### config.mk
export PLATFORM = ihp-sg13g2
export DESIGN_NAME = cpu_seq_ctrl
export DESIGN_NICKNAME = d
export VERILOG_FILES = /design/src/rtl/cpu_seq_ctrl.sv
export SDC_FILE = /design/constraint.sdc
export NUM_CORES = 1
export LEC_CHECK = 0
export BUFFER_PORTS_ARGS = -buffer_cell sg13g2_buf_2
export CAP_MARGIN = 20
export CORE_MARGIN = 24
export CORE_UTILIZATION = 30
export CTS_BUF_LIST = sg13g2_buf_4 sg13g2_buf_8 sg13g2_buf_16
export CTS_CLUSTER_DIAMETER = 150
export DETAILED_ROUTE_END_ITERATION = 10
export PLACE_DENSITY = 0.61
export SLEW_MARGIN = 20
export SYNTH_ARGS = -nofsm -noshare
export SYNTH_HDL_FRONTEND = slang
export SYNTH_SLANG_ARGS = --single-unit
### constraint.sdc
create_clock -name clk -period 1.1 [get_ports clk]
set_clock_uncertainty 0.05 [all_clocks]
set_input_delay 0 -clock clk [delete_from_list [all_inputs] [get_ports clk]]
set_output_delay 0 -clock clk [all_outputs]
set_load 0.1 [all_outputs]
### src/rtl/cpu_seq_ctrl.sv
// Multi-cycle fetch/decode/execute/writeback sequencer for the 3-bit CPU datapath.
// Owns the PC, instruction register, flag register and retired count; handshakes with imem/dmem.
module cpu_seq_ctrl #(
    parameter int PC_W    = 4,
    parameter int INSTR_W = 10,
    parameter int DATA_W  = 3,
    parameter int CNT_W   = 8
) (
    input  logic                 clk,
    input  logic                 rst,
    input  logic                 start,
    output logic                 imem_req,
    output logic [PC_W-1:0]      imem_addr,
    input  logic                 imem_ack,
    input  logic [INSTR_W-1:0]   imem_rdata,
    output logic                 dmem_req,
    output logic [PC_W-1:0]      dmem_addr,
    input  logic                 dmem_ack,
    input  logic                 alu_zf,
    input  logic                 alu_sf,
    input  logic                 alu_cf,
    output logic [1:0]           alu_op,
    output logic                 imm_sel,
    output logic                 ld_sel,
    output logic                 reg_we,
    output logic [INSTR_W-5:0]   operand,
    output logic [PC_W-1:0]      pc,
    output logic [2:0]           flags,
    output logic [CNT_W-1:0]     retired,
    output logic                 busy,
    output logic                 halted
);

    // state  | meaning
    // IDLE   | waiting for start, nothing in flight
    // FETCH  | imem_req held until imem_ack loads IR
    // DECODE | one cycle, choose HALT / MEM / EXEC from opcode
    // EXEC   | ALU selects valid, flags captured unless opcode is 01xx
    // MEM    | dmem_req held until dmem_ack
    // WB     | register write, PC update (jump or +1), retire count
    // HALT   | absorbing, only rst leaves

    localparam int OP_W   = 4;
    localparam int OPND_W = INSTR_W - OP_W;

    // The jump target and load address are taken from the low operand bits.
    generate
        if (OPND_W < PC_W || DATA_W < 1) begin : g_bad_params
            $error("cpu_seq_ctrl: operand narrower than PC or empty datapath");
        end
    endgenerate

    typedef enum logic [2:0] {
        S_IDLE   = 3'd0,
        S_FETCH  = 3'd1,
        S_DECODE = 3'd2,
        S_EXEC   = 3'd3,
        S_MEM    = 3'd4,
        S_WB     = 3'd5,
        S_HALT   = 3'd6
    } state_t;

    state_t              state;
    logic [INSTR_W-1:0]  ir;
    logic [PC_W-1:0]     pc_q;
    logic [2:0]          flags_q;
    logic [CNT_W-1:0]    retired_q;

    logic [OP_W-1:0]     opcode;
    logic [OPND_W-1:0]   opnd;
    logic                zf_q;
    logic                sf_q;
    logic                is_jump;
    logic                jump_taken;
    logic                no_write;

    assign opcode     = ir[INSTR_W-1 -: OP_W];
    assign opnd       = ir[OPND_W-1:0];
    assign zf_q       = flags_q[0];
    assign sf_q       = flags_q[1];
    assign is_jump    = (opcode == 4'b0100);
    assign jump_taken = is_jump && zf_q && !sf_q;
    assign no_write   = (opcode == 4'b0001) || (opcode == 4'b1101) || (opcode[3:2] == 2'b01);

    always_ff @(posedge clk or posedge rst) begin
        if (rst) begin
            state     <= S_IDLE;
            ir        <= '0;
            pc_q      <= '0;
            flags_q   <= '0;
            retired_q <= '0;
        end else begin
            case (state)
                S_IDLE: begin
                    if (start) begin
                        pc_q  <= '0;
                        state <= S_FETCH;
                    end
                end
                S_FETCH: begin
                    if (imem_ack) begin
                        ir    <= imem_rdata;
                        state <= S_DECODE;
                    end
                end
                S_DECODE: begin
                    if (opcode == 4'b1111)
                        state <= S_HALT;
                    else if (opcode == 4'b1000)
                        state <= S_MEM;
                    else
                        state <= S_EXEC;
                end
                S_EXEC: begin
                    if (opcode[3:2] != 2'b01)
                        flags_q <= {alu_cf, alu_sf, alu_zf};
                    state <= S_WB;
                end
                S_MEM: begin
                    if (dmem_ack)
                        state <= S_WB;
                end
                S_WB: begin
                    if (jump_taken)
                        pc_q <= opnd[PC_W-1:0];
                    else
                        pc_q <= pc_q + PC_W'(1);
                    if (retired_q != '1)
                        retired_q <= retired_q + CNT_W'(1);
                    state <= S_FETCH;
                end
                S_HALT: begin
                    state <= S_HALT;
                end
                default: begin
                    state <= S_IDLE;
                end
            endcase
        end
    end

    // Every output below is a decode of registered state/IR, so an async reset
    // clears the request strobes without waiting for a clock edge.
    assign imem_req  = (state == S_FETCH);
    assign imem_addr = pc_q;
    assign dmem_req  = (state == S_MEM);
    assign dmem_addr = opnd[PC_W-1:0];
    assign alu_op    = opcode[1:0];
    assign imm_sel   = (opcode[3:2] == 2'b00);
    assign ld_sel    = (opcode == 4'b1000);
    assign reg_we    = (state == S_WB) && !no_write;
    assign operand   = opnd;
    assign pc        = pc_q;
    assign flags     = flags_q;
    assign retired   = retired_q;
    assign busy      = (state != S_IDLE) && (state != S_HALT);
    assign halted    = (state == S_HALT);

endmodule

==> reports/summary.txt, run 1 <==
die height: 143 um
Setup CP Type: reg2out
max cap viols: 0
final cycle utilization of the critical path: 93.4%
Combinational Power Share: 56.3%
Placement Rows: 24
fin area: 3570 um^2
synthesized area per cell: 17.6 um^2
Mapped Area: 2710 um^2
first-pass GRT wire length: 9210 um
CTS sink cnt: 28
WL/cell: 26.8 um
Post-Place Worst Slack: 31.1 ps
Cells after Synth: 154
part of the power in registers: 37.3%
final net count: 243
dominant cell type by area after synthesis: dfrbpq_1
Syn Nets: 172
outcome: completed
layout cell share with drive strength beyond 1: 37.2%
DRC: 0
die area: 20500 um^2
Final Util: 41.4%
DP Area: 3220 um^2
GRT overflow: 0
maximum vdd drop: 18.3 mV
number of buffers created by CTS: 5
Metal2 Usage GRT: 10.1%
Critical Path AT: 980 ps
synth unique cells: 28
Initial Util: 31.5%
CTS H-tree lvls: 2
crit-path cells: buf_2 -> nor2b_2 -> and2_1 -> buf_4
DR iter-0 viols: 99
fin. max-slew vios: 0
gpl congestion: 0.497
Hold Crit Class: in2async
Routed Antenna Nets: 0
routed length on Metal3: 2790 um
leakage power: 338 nW
Psw: 3.16 mW
Worst Path Required: 1050 ps
Yosys reg bits: 28
top cells by area, synth: dfrbpq_1 51%, mux2_1 11%, buf_1 4.8%, nand3_1 2.7%, nand2_1 2.4%
wire length on Metal4: 53 um
element type at the critical path end: output port
largest net degree at the start of global routing: 9
final setup vio count: 0
Worst Path Max Fanout: 6
Fillers: 533
area share of the largest cell type after synthesis: 50.5%
most common cell after layout, fill and taps aside: buf_2
most frequent cells in the layout: 54 x buf_2, 17 x dfrbpq_1, 16 x mux2_1
clock-pin slew on the worst setup and hold paths: 50 ps
antenna violations before repair: 0
Tot Pwr: 6.28 mW
routed vias/inst: 5.54
storage element area: 1390 um^2
area occupied by multi-input gates: 1140 um^2
slowest CP cell: dfrbpq_2
Seq/Total Area, Yosys: 50.5%
vias after detailed routing: 1252
Clk network pwr share: 6.4%
vias in the first global route: 1395
Final Non-Filler Cells: 226
hold slack: 31.0 ps
Int Power: 3.12 mW
clk buf depth: 2
RSZ-0062 raised after global routing: true
power per cell area: 1760 nW/um^2
Area Overhead vs Synth: 31.4%
WL Metal2: 3200 um
max-fanout violation count: 0
CTS tree: done
Placeable Area: 8620 um^2
IO Pins: 56
GRT Max-Usage Layer: Metal2
routing usage on Metal4: 0%
Final TNS setup: 0 ps
tap cells: 0
DRT Pass-1 Iters: 4
startpoint types: register
HPWL Detailed: 4840 um
Total GRT Usage: 4.14%
Metal3 Usage GRT: 6.83%
slack of the critical path: 72.2 ps
Least-Margin Pin Slew: 223 ps
port buffer count: 55
slew margin rel.: 91.1%
root buffer cell: buf_4
Cells after DPL: 204
Syn. warnings: 1
fmax: 973 MHz
Switching Share: 50.4%
final hold violations: 0
CP max stage delay: 230 ps
Routed WL: 6050 um
diode count: 0
post-layout min period: 1030 ps
die width: 143 um
Clock Latency Late Sink: 200 ps
[sequential cells by signal (all words and copies together) (netlist names)]
| name | count |
|---|---|
| ir | 10 |
| retired | 8 |
| imem_addr | 4 |
| flags | 3 |
| state | 3 |
[power groups by stage]
stage                     sequential (mW)  clock, mW  combinational [mW]
after global placement               2.35          0                3.47
after floorplan                      2.94          0                2.22
final                                2.34      0.404                3.53
after global routing                 2.41      0.461                3.70
after CTS                            2.33      0.416                3.54
after detailed placement             2.35          0                3.49
[cell type report]
cell class / instances / share of cell area [%]
Clock buffer: 5 / 2.03
Clock inverter: 3 / 0.458
Inverter: 9 / 1.37
Multi-Input combinational cell: 96 / 32.1
Sequential cell: 28 / 39.0
Timing Repair Buffer: 85 / 25.0
[cells in the mapped netlist]
library cell,instances
and2_1,3
and3_1,1
dfrbpq_1,28
nor2_1,8
nand2_1,9
mux2_1,16
buf_1,18
nor2_2,1
xnor2_1,1
mux4_1,1
nand2b_1,7
nand3b_1,1
inv_1,9
nor4_2,2
and4_1,3
buf_2,2
buf_8,1
nand2_2,2
a21oi_1,4
nor3_1,5
or4_1,2
o21ai_1,6
a21o_1,2
a22oi_1,4
nand3_1,8
nand4_1,6
mux2_2,1
nor2b_1,3
[routing by layer]
layer	up-vias	part of all wire (%)
Metal5	-	0.083
Metal4	2	0.88
Metal2	549	53
Metal3	14	46
Metal1	687	-
[worst paths after layout]
| check | startpoint | endpoint | slack (ps) | cells after the start |
|---|---|---|---|---|
| max reg2reg | state[0]$_DFFE_PP0P_ | retired[6]$_DFFE_PP0P_ | 80 | 4 |
| max in group asynchronous | rst | retired[0]$_DFFE_PP0P_ | 670 | 3 |
| max | state[1]$_DFFE_PP0P_ | halted | 70 | 4 |
| min reg2reg | ir[5]$_DFFE_PP0P_ | ir[5]$_DFFE_PP0P_ | 270 | 1 |
| min | rst | ir[8]$_DFFE_PP0P_ | 30 | 2 |
| min in group clk | imem_ack | state[1]$_DFFE_PP0P_ | 30 | 4 |
[worst max-delay path, delay by kind of cell (launching register included)]
family	cells	cell delay, ps
buf+inv	2	290
simple gates	2	240
flops	1	230
[cells by family (layout without fill, tap and decap cells)]
group | count (synthesis) | in the layout | synth area share (%)
xor gates and xnor gates | 1 | 1 | 0.535
DFF | 28 | 28 | 50.5
buffers and inverters | 30 | 102 | 8.16
AOI/OAI and AO/OA | 16 | 16 | 5.88
muxes | 18 | 18 | 12.8
and+or+nand+nor | 61 | 61 | 22.1
[what timing repair did]
action	in CTS	in global routing
setup buffers	1	0
gates cloned	0	0
setup endpoints to repair	2	25
hold endpoints to repair	13	0
hold buffers	13	0
pin swaps	0	6
resized for setup	3	7
No activity file was read; power rests on OpenSTA's default activity.
==> run 2: changes to the inputs <==
--- a/config.mk
+++ b/config.mk
@@ -5,14 +5,14 @@
 export SDC_FILE = /design/constraint.sdc
 export NUM_CORES = 1
 export LEC_CHECK = 0
-export BUFFER_PORTS_ARGS = -buffer_cell sg13g2_buf_2
+export BUFFER_PORTS_ARGS = -buffer_cell sg13g2_buf_4
 export CAP_MARGIN = 20
 export CORE_MARGIN = 24
-export CORE_UTILIZATION = 30
+export CORE_UTILIZATION = 51
 export CTS_BUF_LIST = sg13g2_buf_4 sg13g2_buf_8 sg13g2_buf_16
 export CTS_CLUSTER_DIAMETER = 150
 export DETAILED_ROUTE_END_ITERATION = 10
-export PLACE_DENSITY = 0.61
+export PLACE_DENSITY = 0.9
 export SLEW_MARGIN = 20
 export SYNTH_ARGS = -nofsm -noshare
 export SYNTH_HDL_FRONTEND = slang
==> run 2 against run 1 <==
Routed wire length increased by 9.0%. Combinational power is 7.6% higher. Power rose by 4.7%. First-iteration DRC count is 59% higher. Hold slack better by 1.1 ps. Setup slack worse by 22 ps. Critical path depth did not move. Final cell count decreased by 0.44%. Critical path type is now reg2reg. Critical endpoint is now retired[6]$_DFFE_PP0P_.
==> reports/summary.txt, run 2 (synthesized netlist as in run 1, its figures left out) <==
clk buf depth: 2
CP max stage delay: 230 ps
Final Util: 77.5%
leakage power: 106 nW
startpoint types: register
vias in the first global route: 1366
most frequent cells in the layout: 61 x buf_4, 17 x dfrbpq_1, 16 x mux2_1
max-fanout violation count: 0
final net count: 242
gpl congestion: 0.555
CP endpoint: retired[6]$_DFFE_PP0P_
GRT overflow: 0
fmax: 952 MHz
fin area: 3820 um^2
Worst Reg-to-Reg Cells: 4
Final TNS setup: 0 ps
fin. max-slew vios: 0
Final Non-Filler Cells: 225
post-layout min period: 1050 ps
worst reg2reg path endpoint: retired[6]$_DFFE_PP0P_
die area: 14600 um^2
slack of the critical path: 50.1 ps
die height: 121 um
crit-path cells: nand2_2 -> nor4_2 -> nand4_1 -> mux2_1
Metal2 Usage GRT: 18.2%
max cap viols: 0
DRT Pass-1 Iters: 4
slowest CP cell: nand4_1
power per cell area: 1720 nW/um^2
element type at the critical path end: register
most common cell after layout, fill and taps aside: buf_4
GRT Max-Usage Layer: Metal2
Clock Latency Late Sink: 200 ps
Setup CP Type: reg2reg
Cells after DPL: 201
Initial Util: 55.0%
Critical Path AT: 1080 ps
port buffer count: 55
Routed Antenna Nets: 0
first-pass GRT wire length: 9730 um
Placement Rows: 18
diode count: 0
Tot Pwr: 6.58 mW
outcome: completed
Metal3 Usage GRT: 7.85%
hold slack: 32.1 ps
DP Area: 3460 um^2
DR iter-0 viols: 157
Worst Setup SP: retired[1]$_DFFE_PP0P_
final cycle utilization of the critical path: 95.4%
worst hold start: imem_ack
HPWL Detailed: 5150 um
Worst Path Max Fanout: 4
IO Pins: 56
Total GRT Usage: 6.26%
slew margin rel.: 90.5%
Placeable Area: 4930 um^2
routing usage on Metal4: 0.359%
largest net degree at the start of global routing: 9
Least-Margin Pin Slew: 238 ps
R2R Setup Slk: 50 ps
WL/cell: 29.3 um
routed vias/inst: 6.10
layout cell share with drive strength beyond 1: 39.1%
CTS tree: done
antenna violations before repair: 0
CTS sink cnt: 28
number of flip-flops under the largest register name: 10
die width: 121 um
Area Overhead vs Synth: 40.8%
Most flops, register: ir
Worst Path Required: 1130 ps
Routed WL: 6590 um
final setup vio count: 0
Post-Place Worst Slack: 16.4 ps
tap cells: 0
worst r2r src: retired[1]$_DFFE_PP0P_
vias after detailed routing: 1372
DRC: 0
Hold Crit Class: in2reg
number of buffers created by CTS: 5
root buffer cell: buf_4
CTS H-tree lvls: 2
final hold violations: 0
clock-pin slew on the worst setup and hold paths: 50 ps
maximum vdd drop: 12.0 mV
-- run 2: cell count changes in the layout (fill, tap and decap cells not counted) --
cell	previous run	this run
nor2_2	1	2
buf_2	54	5
buf_1	14	10
nor2_1	8	7
buf_4	8	61
buf_16	1	0
-- run 2: what timing repair did --
item | in CTS | in global routing
setup buffers | 2 | 1
setup endpoints to repair | 2 | 18
hold endpoints to repair | 13 | 0
pin swaps | 0 | 5
gates resized for setup | 1 | 11
hold buffers | 13 | 0
-- run 2: cell type report --
type / instances / area, um^2
fill: 195 / 1110
clock inverter: 3 / 16.3
inverter: 9 / 49.0
multi-input combinational: 96 / 1150
clock buffer: 5 / 72.6
timing repair buffer: 84 / 1140
sequential: 28 / 1390
-- run 2: worst min path at each step --
stage                            to  slack (ps)  cells past startpoint
6_report       state[1]$_DFFE_PP0P_          30                      4
5_1_grt        state[1]$_DFFE_PP0P_          20                      4
4_1_cts        state[1]$_DFFE_PP0P_          30                      4
3_5_place_dp      ir[8]$_DFFE_PP0P_         150                      2
3_3_place_gp      ir[0]$_DFFE_PP0P_         140                      2
2_1_floorplan  flags[2]$_DFFE_PP0P_          80                      1
-- run 2: critical path: cells and delay by family, from the launching register on --
family           cells  cell delay, ps
flip-flops           1             210
multiplexers         1             180
AND/OR/NAND/NOR      3             500
-- run 2: metal layers --
layer	share of wire, %	routed length [um]	vias to the layer above
Metal5	0	0	-
Metal4	4.1	268	0
Metal3	36	2400	50
Metal2	59	3920	633
Metal1	-	-	689
-- run 2: where the power goes --
part / switching, mW / internal (mW)
sequential: 0.364 / 2.02
clock: 0.217 / 0.177
combinational: 2.66 / 1.14
total: 3.24 / 3.33
==> run 3: changes to the inputs <==
==> constraint.sdc (replaced) <==
create_clock -name clk -period 1 [get_ports clk]
set_clock_uncertainty 0.05 [all_clocks]
set_input_delay 0 -clock clk [delete_from_list [all_inputs] [get_ports clk]]
set_output_delay 0 -clock clk [all_outputs]
set_load 0.1 [all_outputs]
==> run 3 against run 2 <==
The flow now finishes with violations (setup timing). Final cell count is 10% higher. Sequential power increased by 11%. Flip-flop and latch count unchanged. Register-to-register slack got worse by 130 ps. Setup slack worse by 130 ps. Critical path type unchanged. Largest power group unchanged. Highest routed layer is now Metal5.
==> reports/summary.txt, run 3 (synthesized netlist as in run 1, its figures left out) <==
largest net degree at the start of global routing: 9
maximum vdd drop: 37.3 mV
die area: 14600 um^2
antenna violations before repair: 0
Hold Crit Class: in2reg
IO Pins: 56
max cap viols: 0
fmax: 930 MHz
diode count: 0
final net count: 265
fin. max-slew vios: 0
Tot Pwr: 7.84 mW
port buffer count: 55
DRC: 0
Critical Path AT: 1110 ps
max-fanout violation count: 0
number of flip-flops under the largest register name: 10
layout cell share with drive strength beyond 1: 44.8%
gpl congestion: 0.519
Worst Path Required: 1040 ps
number of buffers created by CTS: 5
Least-Margin Pin Slew: 256 ps
RSZ-0062 raised after global routing: true
Worst Path Max Fanout: 4
fin area: 4190 um^2
Initial Util: 55.0%
power per cell area: 1870 nW/um^2
HPWL Detailed: 5050 um
routed vias/inst: 6.28
Placeable Area: 4930 um^2
die width: 121 um
most frequent cells in the layout: 55 x buf_4, 26 x buf_1, 17 x dfrbpq_2
first-pass GRT wire length: 10500 um
die height: 121 um
vias after detailed routing: 1558
final hold violations: 0
root buffer cell: buf_4
slew margin rel.: 89.8%
final setup vio count: 17
vias in the first global route: 1442
Routed Antenna Nets: 0
wire length on Metal4: 413 um
routed length on Metal3: 3030 um
Placement Rows: 18
element type at the critical path end: register
clock-pin slew on the worst setup and hold paths: 60 ps
clk buf depth: 2
outcome: finished with violations
GRT overflow: 0
Setup CP Type: reg2reg
Routed WL: 7910 um
Area Overhead vs Synth: 54.2%
most common cell after layout, fill and taps aside: buf_4
slack of the critical path: -75.3 ps
final cycle utilization of the critical path: 108%
WL/cell: 31.9 um
startpoint types: register
DRT Pass-1 Iters: 4
failing checks: setup timing
WL Metal2: 4460 um
CTS tree: done
CTS sink cnt: 28
post-layout min period: 1080 ps
tap cells: 0
DR iter-0 viols: 148
CTS H-tree lvls: 2
Fillers: 142
Total GRT Usage: 6.75%
DP Area: 3600 um^2
Most flops, register: ir
leakage power: 97.2 nW
Clock Latency Late Sink: 200 ps
==> run 3: cell count changes in the layout (fill, tap and decap cells not counted), moves of 2 or more <==
cell      change
and2_2        +2
dfrbpq_2      +6
buf_8         +9
and2_1        -2
buf_2         +3
dfrbpq_1      -6
buf_4         -6
buf_1        +16
==> run 3: per-stage QoR <==
stage	setup TNS, ps	hold WS [ps]	utilization, %	worst slack [ps]	instances
2_1_floorplan	-1470	79.2	-	-314	154
3_3_place_gp	0	144	72.9	17.8	212
3_5_place_dp	-140	147	72.9	-28.8	212
4_1_cts	-3.02	69.0	80.4	-3.02	235
5_1_grt	-1160	84.1	84.9	-98.0	248
6_report	-424	80.3	84.9	-75.3	248
==> run 3: area by class of cell <==
| type | count | area (um^2) | share of cell area [%] |
|---|---|---|---|
| clock inverters | 3 | 16.3 | 0.390 |
| clock buffers | 5 | 72.6 | 1.73 |
| repair buffers | 107 | 1460 | 34.8 |
| multi-input cells | 96 | 1180 | 28.3 |
| flip-flops and latches | 28 | 1400 | 33.5 |
| inverters | 9 | 54.4 | 1.30 |
==> run 3: final timing paths <==
check | startpoint | to | slack (ps) | cells after the start
setup / recovery | state[2]$_DFFE_PP0P_ | retired[3]$_DFFE_PP0P_ | -80 | 6
max in group asynchronous | rst | retired[2]$_DFFE_PP0P_ | 470 | 3
hold / removal | imem_ack | state[0]$_DFFE_PP0P_ | 80 | 3
hold reg to reg | ir[5]$_DFFE_PP0P_ | ir[5]$_DFFE_PP0P_ | 280 | 1
setup reg to reg | state[2]$_DFFE_PP0P_ | retired[3]$_DFFE_PP0P_ | -80 | 6
min in group asynchronous | rst | ir[8]$_DFFE_PP0P_ | 100 | 2
==> run 3: report_power, final <==
group	switching, mW	total [mW]	internal (mW)
sequential	0.398	2.63	2.24
clock	0.262	0.457	0.195
combinational	3.16	4.75	1.59
total	3.82	7.84	4.02
==> run 3: critical path: stages (launching register included) <==
cell	delay, ps
dfrbpq_2	220
nand2_2	70
nor4_2	180
buf_1	120
buf_2	100
o21ai_1	70
mux2_2	150
==> run 3: metal layers <==
layer / vias to the layer above / global-route usage, % / share of wire (%)
Metal5: - / 0 / 0.025
Metal4: 2 / 0.0979 / 5.2
Metal3: 74 / 9.20 / 38
Metal2: 751 / 18.9 / 56
Metal1: 731 / - / -
==> run 3: repair_timing <==
| action | in CTS | in global routing |
|---|---|---|
| setup buffers | 2 | 13 |
| endpoints found under the setup margin | 23 | 30 |
| hold buffers | 13 | 0 |
| resized for setup | 13 | 21 |
| hold endpoints to repair | 13 | 0 |
| pin swaps | 6 | 14 |
